<file path="config.mk">
export PLATFORM = asap7
export DESIGN_NAME = bsg_fifo_reorder_burst_issuer
export DESIGN_NICKNAME = d
export VERILOG_FILES = /design/src/rtl/bsg_fifo_reorder_burst_issuer.sv
export SDC_FILE = /design/constraint.sdc
export NUM_CORES = 1
export LEC_CHECK = 0
export BUFFER_PORTS_ARGS = -buffer_cell BUFx2_ASAP7_75t_R
export CAP_MARGIN = 20
export CELL_PAD_IN_SITES_DETAIL_PLACEMENT = 1
export CELL_PAD_IN_SITES_GLOBAL_PLACEMENT = 2
export CORE_MARGIN = 0.75
export CORE_UTILIZATION = 37
export CORNER = WC
export CTS_BUF_LIST = BUFx4_ASAP7_75t_R BUFx8_ASAP7_75t_R
export CTS_CLUSTER_DIAMETER = 50
export DETAILED_ROUTE_END_ITERATION = 12
export PLACE_DENSITY = 0.85
export SYNTH_ARGS = -nofsm -noshare
export SYNTH_HDL_FRONTEND = slang
export SYNTH_SLANG_ARGS = --single-unit
</file>
<file path="constraint.sdc">
# times in ps, capacitances in fF
create_clock -name clk_i -period 960 [get_ports clk_i]
set_input_delay 48 -clock clk_i [delete_from_list [all_inputs] [get_ports clk_i]]
set_output_delay 48 -clock clk_i [all_outputs]
set_load 1 [all_outputs]
</file>
<file path="src/rtl/bsg_fifo_reorder_burst_issuer.sv">
// Burst issuer for a reorder FIFO: reserves len contiguous slots in one cycle on
// command accept, then emits one tagged request per beat with id = base_id + beat.
module bsg_fifo_reorder_burst_issuer #(
  parameter int els_p        = 8,
  parameter int addr_width_p = 32,
  parameter int max_burst_p  = 4,
  localparam int id_w_lp  = $clog2(els_p),
  localparam int len_w_lp = $clog2(max_burst_p+1),
  localparam int cnt_w_lp = $clog2(els_p+1)
) (
  input  logic                    clk_i,
  input  logic                    reset_n_i,
  input  logic                    burst_v_i,
  input  logic [addr_width_p-1:0] burst_addr_i,
  input  logic [len_w_lp-1:0]     burst_len_i,
  output logic                    burst_ready_and_o,
  input  logic [cnt_w_lp-1:0]     alloc_v_count_i,
  input  logic [id_w_lp-1:0]      alloc_id_i,
  output logic [cnt_w_lp-1:0]     alloc_yumi_variable_o,
  output logic                    req_v_o,
  output logic [addr_width_p-1:0] req_addr_o,
  output logic [id_w_lp-1:0]      req_id_o,
  output logic                    req_last_o,
  input  logic                    req_ready_and_i,
  output logic                    busy_o
);

  typedef enum logic {IDLE, ISSUE} state_e;

  typedef struct packed {
    logic [addr_width_p-1:0] addr;
    logic [id_w_lp-1:0]      id;
    logic [len_w_lp-1:0]     len;
  } burst_s;

  state_e              state_r;
  burst_s              burst_r;
  logic [len_w_lp-1:0] cnt_r;
  logic                accept, beat;

  // Ready is gated by reset so nothing is granted while the FIFO is being cleared.
  assign burst_ready_and_o     = reset_n_i & (state_r == IDLE)
                               & (alloc_v_count_i >= cnt_w_lp'(burst_len_i));
  assign accept                = burst_v_i & burst_ready_and_o;
  assign alloc_yumi_variable_o = accept ? cnt_w_lp'(burst_len_i) : '0;

  assign req_v_o    = (state_r == ISSUE);
  assign busy_o     = (state_r == ISSUE);
  assign req_id_o   = burst_r.id + id_w_lp'(cnt_r);
  assign req_addr_o = burst_r.addr + addr_width_p'(cnt_r);
  assign req_last_o = (cnt_r == burst_r.len - len_w_lp'(1));
  assign beat       = req_v_o & req_ready_and_i;

  always_ff @(posedge clk_i or negedge reset_n_i) begin
    if (!reset_n_i) begin
      state_r <= IDLE;
      cnt_r   <= '0;
      burst_r <= '0;
    end else begin
      case (state_r)
        IDLE: if (accept) begin
          state_r <= ISSUE;
          cnt_r   <= '0;
          burst_r <= '{addr: burst_addr_i, id: alloc_id_i, len: burst_len_i};
        end
        ISSUE: if (beat) begin
          if (req_last_o) begin
            state_r <= IDLE;
            cnt_r   <= '0;
          end else begin
            cnt_r <= cnt_r + len_w_lp'(1);
          end
        end
        default: state_r <= IDLE;
      endcase
    end
  end

`ifndef SYNTHESIS
  a_len_legal: assert property (@(posedge clk_i) disable iff (!reset_n_i)
    burst_v_i |-> (burst_len_i != '0 && burst_len_i <= len_w_lp'(max_burst_p)));
  a_cmd_stable: assert property (@(posedge clk_i) disable iff (!reset_n_i)
    (burst_v_i && !burst_ready_and_o) |=>
      (!burst_v_i || ($stable(burst_addr_i) && $stable(burst_len_i))));
`endif

endmodule

</file>
==> results of run 1 <==
==> where the power goes <==
group | switching [µW] | leakage (µW) | internal [µW]
combinational | 56.4 | 0.340 | 91.7
sequential | 30.2 | 0.111 | 70.6
clock | 13.5 | 0.0137 | 10.7
==> per-stage QoR <==
step / utilization, % / worst slack, ps / hold WS, ps / total power (µW)
after global placement: 46.9 / 319 / 88.2 / 248
after detailed placement: 46.9 / 309 / 88.1 / 250
after global routing: 50.2 / 196 / 0.283 / 286
after CTS: 50.2 / 214 / 1.10 / 276
final: 50.2 / 216 / 2.19 / 274
after floorplan: - / 373 / 19.8 / 208
==> area by class of cell <==
type | count | area [µm²] | area share, %
Multi-Input combinational cell | 191 | 20.4 | 40.1
Clock buffer | 6 | 0.685 | 1.35
Sequential cell | 42 | 15.9 | 31.3
Clock inverter | 2 | 0.146 | 0.286
Tie cell | 43 | 1.88 | 3.69
Tap cell | 74 | 2.16 | 4.24
Inverter | 14 | 0.612 | 1.20
Timing Repair Buffer | 125 | 9.13 | 17.9
==> worst max-delay path: cells and delay by family, from the launching register on <==
family / cells / cell delay (ps)
compound gates: 1 / 71
xor+xnor: 1 / 52
buf+inv: 1 / 27
flops: 1 / 154
simple gates: 4 / 308
==> layout by cell type (no fill, tap or decap) <==
cell type and count:
AOI21x1 3, TIEHIx1 42, AND4x1 1, XNOR2x2 7, OA22x2 1, BUFx4 5, OR2x2 2, TIELOx1 1
OA222x2 1, FAx1 2, OAI21x1 9, NAND2x1 39, BUFx8 1, AND3x1 9, OA211x2 2, NOR2x1 5
AO21x1 8, AO221x1 1, DFFASRHQNx1 42, INVx1 14, XOR2x2 19, INVx4 1, BUFx3 1, OR5x1 3
AND2x2 8, INVx2 1, OR3x1 19, OR4x1 14, OA21x2 35, MAJx2 1, BUFx2 124, AOI22x1 1
AND5x1 1
==> worst paths after layout <==
| kind | start | end | slack [ps] | cells past startpoint |
|---|---|---|---|---|
| max | cnt_r[0] | req_addr_o[25] | 216 | 7 |
| min | req_ready_and_i | busy_o | 2 | 3 |
| max reg2reg | cnt_r[2] | cnt_r[0] | 503 | 5 |
| min reg2reg | burst_r[37] | burst_r[37] | 109 | 2 |
| max in group asynchronous | reset_n_i | burst_r[9] | 786 | 3 |
| min in group asynchronous | reset_n_i | burst_r[30] | 11 | 2 |
==> cells by family (layout without fill, tap and decap cells) <==
| group | after synthesis | count (layout) | synth area share, % |
|---|---|---|---|
| fa+ha+maj | 3 | 3 | 1.41 |
| buf+inv | 29 | 147 | 4.69 |
| flops | 42 | 42 | 41.7 |
| other cells | 2 | 43 | 0.229 |
| simple gates | 101 | 101 | 24.0 |
| xor+xnor | 26 | 26 | 10.9 |
| compound gates | 61 | 61 | 17.1 |
==> registers in the layout, indices dropped and copies added (netlist names) <==
register,cells
burst_r,38
busy_o,1
cnt_r,3
==> repair_timing <==
| action | 4_1_cts | 5_1_grt |
|---|---|---|
| resized for setup | 0 | 0 |
| setup buffers | 0 | 0 |
| hold endpoints to repair | 57 | 0 |
| hold buffers | 35 | 0 |
==> metal layers <==
layer | wire [µm] | track usage (%) | vias up
M2 | 349 | 17.9 | 1625
M5 | 27 | 2.18 | 0
M4 | 67 | 2.69 | 42
M6 | 0 | 0 | 0
M7 | 0 | 0 | -
M1 | - | - | 1170
M3 | 412 | 16.0 | 166
==> flow_metrics.py, run 1 <==
metrics = {
    "placement": {
        "gp_congestion": 0.561,
        "portBuffers": 87,
        "place_area_um2": 47.5,
        "place_inst": 454,
        "dp_hpwl_um": 645,
    },
    "clock_network": {
        "numCtsBuffers": 5,
        "path_clk_slew_ps": 36,
        "cts.sinks": 42,
        "clock_latency_ps": 81,
        "cts_buffer_depth": 2,
        "cts_tree": "done",
        "cts-htree-levels": 2,
        "root_buffer": "BUFx4",
    },
    "synthesis": {
        "synthTopCellsByCount": "DFFASRHQNx1 (42), NAND2x1 (39), OA21x2 (35)",
        "synth_flop_cell": "DFFASRHQNx1",
        "syn_inst": 264,
        "syn_area_um2": 38.2,
        "synth_top_cell_area_share_pct": 41.7,
        "ys_ff_latch": 42,
        "post_synth_num_cell_types": 30,
        "netlist_top_cells_area": "DFFASRHQNx1 (42%), OA21x2 (9.4%), NAND2x1 (8.9%)",
        "synth_top_area_cell": "DFFASRHQNx1",
        "yosysMostFrequentCell": "DFFASRHQNx1",
        "synth.avg_cell_area_um2": 0.145,
        "ys_async_sr_fraction_pct": 100,
        "yosys_warnings": 1,
        "yosysSeqAreaShare_pct": 41.7,
    },
    "route": {
        "vias": 3003,
        "drc": 0,
        "dr.pass1.iters": 2,
        "wl_per_cell_um": 1.72,
        "wirelength_um": 856,
        "drtIter0Drc": 55,
        "viasPerCell": 6.04,
        "final_antenna_net_count": 0,
    },
    "flow_run": {
        "maxCapViolations": 0,
    },
    "layout": {
        "syn2layout_area_growth_pct": 33.3,
        "fill_cells": 725,
        "nets": 470,
        "diodes": 0,
        "fin_area_um2": 50.9,
        "instances_no_fill": 497,
        "drive_gt1_share_pct": 49.4,
    },
    "sta": {
        "rsz0062_at_grt": "false",
        "finalCritPeriodShare_pct": 77.5,
        "slew_headroom_pct": 28.3,
        "hold_violations": 0,
        "finalMaxSlewViolations": 0,
        "setup_tns_ps": 0,
        "worst_slew_pin_slew_ps": 230,
        "fmax_ghz": 1.34,
        "fin_crit_ps": 744,
        "skew_ps": 4.26,
        "setup_viol": 0,
    },
    "floorplanning": {
        "die_h_um": 11.7,
        "rows": 37,
        "die_area_um2": 136,
        "core-area_um2": 101,
        "chipWidth_um": 11.7,
        "start_util_pct": 37.7,
        "ios": 89,
    },
    "setup_path": {
        "crit_path_max_incr_delay_ps": 154,
        "crit_type": "register to output port",
        "arrival_ps": 696,
        "path_cells": "OA222x2 > OR3x1 > OR3x1 > OR3x1 > OR4x1 > XOR2x2 > BUFx2",
        "worst_setup_path_start_kind": "register",
        "required_ps": 912,
        "critPathMaxFanout": 11,
        "slowest_stage": "DFFASRHQNx1",
        "path_common_cell": "OR3x1",
        "endpoint_kind": "output port",
    },
    "power": {
        "p_leak_uw": 0.465,
        "power_density_mw_per_mm2": 5370,
        "vdd_drop_max_mv": 2.07,
    },
    "global_routing": {
        "grt_pass1_vias": 3062,
        "grt_pass1_wl_um": 1400,
        "grt_use_total_pct": 7.93,
        "grt_overflow": 0,
        "grt_max_degree": 52,
    },
    "hold_path": {
        "hp-class": "input port to register",
    },
    "outcome": {
        "outcome": "finished clean",
    },
}
Note: power is estimated with default switching activity, not from simulation.
==> inputs of run 2 (changes only) <==
- CORE_UTILIZATION: 37 -> 35
- PLACE_DENSITY: 0.85 -> 0.81
- clock period: 960 -> 755 ps (I/O delays scaled with it)
==> run 2 against run 1 <==
  * Register-to-register slack worse by 210 ps
  * Setup slack got worse by 190 ps
  * Power increased by 28%
  * Worst hold slack improved by 1.8 ps
  * Critical path depth unchanged
  * Sequential share of layout area fell by 0.37 points
  * Final cell count grew 1.8%
  * Die area is 5.0% higher
  * Clock-buffer cell count is the same
  * Global-route usage is 0.36 points lower
  * Routed wire length rose by 0.82%
  * Combinational power up 31%
  * Highest routed layer unchanged
==> flow_metrics.py, run 2 (synthesized netlist as in run 1, its figures left out) <==
metrics = {
    "route": {
        "drtIter0Drc": 78,
        "dr.pass1.iters": 3,
        "drc": 0,
        "wirelength_um": 863,
        "wl_m2_um": 324,
        "vias": 3044,
        "m4_length_um": 79,
        "final_antenna_net_count": 0,
        "wl_per_cell_um": 1.71,
        "viasPerCell": 6.02,
        "wl_m3_um": 422,
    },
    "setup_path": {
        "endpoint_kind": "output port",
        "path_cells": "OA211x2 > OR3x1 > OR3x1 > OR3x1 > OR4x1 > XOR2x2 > BUFx2",
        "critPathMaxFanout": 10,
        "arrival_ps": 687,
        "required_ps": 717,
        "worst_setup_path_start_kind": "register",
        "crit_path_max_incr_delay_ps": 148,
        "crit_type": "register to output port",
        "critPathLaunch": "cnt_r[2]",
        "r2r_start": "busy_o",
        "path_common_cell": "OR3x1",
        "slowest_stage": "DFFASRHQNx1",
    },
    "sta": {
        "hold_violations": 0,
        "setup_tns_ps": 0,
        "fmax_ghz": 1.38,
        "fin_crit_ps": 725,
        "setup_viol": 0,
        "worst_slew_pin_slew_ps": 219,
        "finalCritPeriodShare_pct": 96.0,
        "finalMaxSlewViolations": 0,
        "skew_ps": 5.16,
        "rsz0062_at_grt": "false",
        "worst_slack_ps": 30.5,
        "slew_headroom_pct": 31.7,
    },
    "flow_run": {
        "maxCapViolations": 0,
    },
    "clock_network": {
        "cts-htree-levels": 2,
        "root_buffer": "BUFx4",
        "numCtsBuffers": 5,
        "cts.sinks": 42,
        "cts_tree": "done",
        "cts_buffer_depth": 2,
        "path_clk_slew_ps": 37,
        "clock_latency_ps": 81,
    },
    "floorplanning": {
        "die_area_um2": 143,
        "die_h_um": 11.9,
        "ios": 89,
        "core-area_um2": 107,
        "rows": 38,
        "start_util_pct": 35.7,
        "chipWidth_um": 11.9,
    },
    "layout": {
        "drive_gt1_share_pct": 50.2,
        "final_util_pct": 48.2,
        "mostFrequentLayoutCell": "BUFx2",
        "nets": 478,
        "largest_register_ffs": 38,
        "multi_input_area_um2": 20.4,
        "fin_area_um2": 51.5,
        "register_area_um2": 15.9,
        "syn2layout_area_growth_pct": 34.9,
        "diodes": 0,
        "mostFrequentLayoutCells": "BUFx2 (131), DFFASRHQNx1 (42), TIEHIx1 (42)",
        "fill_cells": 767,
        "top_register": "burst_r",
    },
    "power": {
        "internal_power_uw": 222,
        "p_leak_uw": 0.472,
        "sw_frac_of_total_pct": 36.2,
        "vdd_drop_max_mv": 2.09,
        "clkPwrFrac_pct": 8.5,
        "p_total_uw": 349,
        "combinationalPowerShare_pct": 55.5,
        "power_frac_seq_pct": 36.0,
        "switchingPower_uw": 127,
        "power_density_mw_per_mm2": 6780,
    },
    "hold_path": {
        "hp-class": "input port to register",
        "hp-start": "burst_len_i[2]",
    },
    "outcome": {
        "outcome": "finished clean",
    },
    "global_routing": {
        "grt_overflow": 0,
        "grt_pass1_wl_um": 1380,
        "grt_use_total_pct": 7.57,
        "grt_max_degree": 74,
        "grt_pass1_vias": 3008,
    },
    "placement": {
        "place_area_um2": 47.6,
        "dp_hpwl_um": 634,
        "pre_cts_ws_ps": 117,
        "portBuffers": 87,
        "gp_congestion": 0.563,
    },
}
-- run 2: metrics by stage --
stage | instances | hold WS [ps]
6_report | 506 | 4.00
5_1_grt | 506 | 1.59
4_1_cts | 502 | 1.44
3_5_place_dp | 456 | 73.0
3_3_place_gp | 456 | 72.5
2_1_floorplan | 305 | 9.50
-- run 2: repair_timing --
| item | CTS | global route |
|---|---|---|
| setup endpoints to repair | 0 | 1 |
| hold buffers | 39 | 0 |
| setup buffers | 0 | 4 |
| hold endpoints to repair | 57 | 0 |
| gates resized for setup | 0 | 0 |
-- run 2: final cells by class --
cell class                      count  share of cell area (%)
Tie cell                           43                    3.65
Inverter                           14                    1.19
Tap cell                           76                    4.30
Timing Repair Buffer              133                    18.9
Sequential cell                    42                    30.9
Multi-Input combinational cell    191                    39.6
Clock buffer                        6                    1.33
Clock inverter                      1                   0.141
-- run 2: final timing paths --
path | to | slack [ps] | cells past startpoint
setup / recovery | req_addr_o[25] | 30 | 7
hold / removal | burst_r[2] | 4 | 3
setup reg to reg | burst_r[19] | 296 | 5
hold reg to reg | burst_r[37] | 108 | 2
max in group asynchronous | burst_r[15] | 589 | 4
min in group asynchronous | burst_r[36] | 16 | 3
-- run 2: power by group through the flow --
| stage | logic (µW) | clock network, µW | registers, µW |
|---|---|---|---|
| global route | 205 | 32.0 | 128 |
| CTS | 192 | 30.6 | 127 |
| global placement | 188 | 0 | 128 |
| floorplan | 145 | 0 | 120 |
| detailed placement | 189 | 0 | 129 |
| finish | 194 | 29.7 | 126 |
-- run 2: critical path: cells and delay by family (launching register included) --
family                 cells  cell delay, ps
AND/OR/NAND/NOR            4             306
flip-flops                 1             148
AO/OA/AOI/OAI              1              68
XOR/XNOR                   1              52
buffers and inverters      1              28
-- run 2: layer usage --
metal	GRT usage (%)	part of all wire, %
M2	16.3	38
M3	15.2	49
M4	3.20	9.2
M5	2.39	4.2
M6	0	0
M7	0	0
==> inputs of run 3 (changes only) <==
- GPL_TIMING_DRIVEN: unset -> 0
- PLACE_DENSITY: 0.81 -> unset
- PLACE_DENSITY_LB_ADDON: unset -> 0.3
- RECOVER_POWER: unset -> 100
==> run 3 against run 2 <==
  * Setup slack gained 3.0 ps
  * Clock skew up 1.3 ps
  * Worst hold slack gained 0.51 ps
  * Largest cell class unchanged
  * Largest power group unchanged
  * Highest routed layer unchanged
==> flow_metrics.py, run 3 (synthesized netlist as in run 1, its figures left out) <==
metrics = {
    "layout": {
        "drive_gt1_share_pct": 51.7,
        "diodes": 0,
        "fill_cells": 769,
        "instances_no_fill": 519,
        "mostFrequentLayoutCells": "BUFx2 (144), DFFASRHQNx1 (42), TIEHIx1 (42)",
        "top_register": "burst_r",
        "mostFrequentLayoutCell": "BUFx2",
        "multi_input_area_um2": 20.4,
        "nets": 490,
        "largest_register_ffs": 38,
        "syn2layout_area_growth_pct": 37.5,
        "register_area_um2": 15.9,
        "fin_area_um2": 52.5,
    },
    "power": {
        "sw_frac_of_total_pct": 35.9,
        "power_frac_seq_pct": 34.5,
        "internal_power_uw": 227,
        "power_density_mw_per_mm2": 6770,
        "combinationalPowerShare_pct": 56.5,
        "clkPwrFrac_pct": 9.1,
        "p_leak_uw": 0.490,
        "vdd_drop_max_mv": 2.26,
        "switchingPower_uw": 128,
    },
    "global_routing": {
        "grt_max_degree": 45,
        "grt_use_total_pct": 7.76,
        "grt_pass1_wl_um": 1400,
        "grt_overflow": 0,
        "grt_pass1_vias": 3118,
    },
    "setup_path": {
        "r2r_setup_slack_ps": 300,
        "required_ps": 717,
        "r2r_start": "busy_o",
        "arrival_ps": 684,
        "r2r_end": "burst_r[37]",
        "worst-r2r-cell-count": 6,
        "critPathMaxFanout": 6,
        "worst_setup_path_start_kind": "register",
        "crit_type": "register to output port",
        "endpoint_kind": "output port",
    },
    "floorplanning": {
        "core-area_um2": 107,
        "die_h_um": 11.9,
        "die_area_um2": 143,
        "ios": 89,
        "start_util_pct": 35.7,
        "chipWidth_um": 11.9,
        "rows": 38,
    },
    "route": {
        "viasPerCell": 5.93,
        "wl_per_cell_um": 1.70,
        "vias": 3079,
        "drc": 0,
        "dr.pass1.iters": 3,
        "drtIter0Drc": 66,
        "wirelength_um": 883,
        "final_antenna_net_count": 0,
    },
    "clock_network": {
        "cts-htree-levels": 2,
        "cts.sinks": 42,
        "cts_tree": "done",
        "numCtsBuffers": 5,
        "cts_buffer_depth": 2,
        "root_buffer": "BUFx4",
        "path_clk_slew_ps": 40,
        "clock_latency_ps": 83,
    },
    "hold_path": {
        "min_to": "burst_r[0]",
        "min_path_cells": 3,
        "hp-start": "burst_len_i[0]",
        "hp-class": "input port to register",
    },
    "sta": {
        "finalMaxSlewViolations": 0,
        "finalCritPeriodShare_pct": 95.6,
        "whs_ps": 4.51,
        "setup_viol": 0,
        "slew_headroom_pct": 63.6,
        "setup_tns_ps": 0,
        "hold_violations": 0,
        "fin_crit_ps": 722,
        "worst_slack_ps": 33.4,
        "rsz0062_at_grt": "false",
        "worst_slew_pin_slew_ps": 117,
        "skew_ps": 6.46,
        "fmax_ghz": 1.39,
    },
    "placement": {
        "pre_cts_ws_ps": 117,
        "portBuffers": 87,
        "place_inst": 468,
        "dp_hpwl_um": 660,
        "place_area_um2": 48.6,
        "gp_congestion": 0.570,
    },
    "flow_run": {
        "maxCapViolations": 0,
    },
    "outcome": {
        "outcome": "finished clean",
    },
}
[run 3: worst max-delay path by stage]
stage	startpoint	to	slack, ps	depth (start not counted)
6_report	burst_r[9]	req_addr_o[25]	33	7
2_1_floorplan	cnt_r[1]	req_addr_o[25]	178	7
5_1_grt	burst_r[9]	req_addr_o[25]	12	7
3_5_place_dp	cnt_r[1]	req_addr_o[25]	117	8
4_1_cts	cnt_r[1]	req_addr_o[25]	21	8
3_3_place_gp	cnt_r[1]	req_addr_o[25]	117	8
[run 3: layout make-up]
cell class | count | share of cell area (%)
Clock inverter | 1 | 0.111
Timing Repair Buffer | 130 | 18.0
Sequential cell | 42 | 30.3
Inverter | 14 | 1.17
Clock buffer | 7 | 1.50
Multi-Input combinational cell | 191 | 38.8
Buffer | 15 | 2.22
Tie cell | 43 | 3.58
Tap cell | 76 | 4.22
[run 3: through the flow]
step           util (%)  total power (µW)
2_1_floorplan         -               265
3_3_place_gp       45.4               321
3_5_place_dp       45.4               323
4_1_cts            48.7               357
5_1_grt            49.1               373
6_report           49.1               355
[run 3: power groups by stage]
stage                     combinational, µW  sequential [µW]  clock [µW]
after floorplan                         145              120           0
after global placement                  196              125           0
after detailed placement                198              125           0
after CTS                               201              124        32.6
after global routing                    213              125        34.2
final                                   201              123        32.3
[run 3: timing repair]
action                                 CTS  global route
setup buffers                            0             3
hold buffers                            36             2
setup endpoints to repair                0             1
endpoints found under the hold margin   36            14
resized for setup                        0             0
[run 3: routing by layer]
| metal | GRT usage [%] | wire [µm] |
|---|---|---|
| M2 | 16.7 | 347 |
| M3 | 16.5 | 433 |
| M4 | 2.33 | 76 |
| M5 | 2.27 | 26 |
| M6 | 0 | 0 |
| M7 | 0 | 0 |
[run 3: critical path, stage by stage, from the launching register on]
cell and delay, ps:
DFFASRHQNx1 131, OR4x1 85, OR4x1 78, OR3x1 75, OR3x1 80, OR4x1 69
XOR2x2 52, BUFx2 27
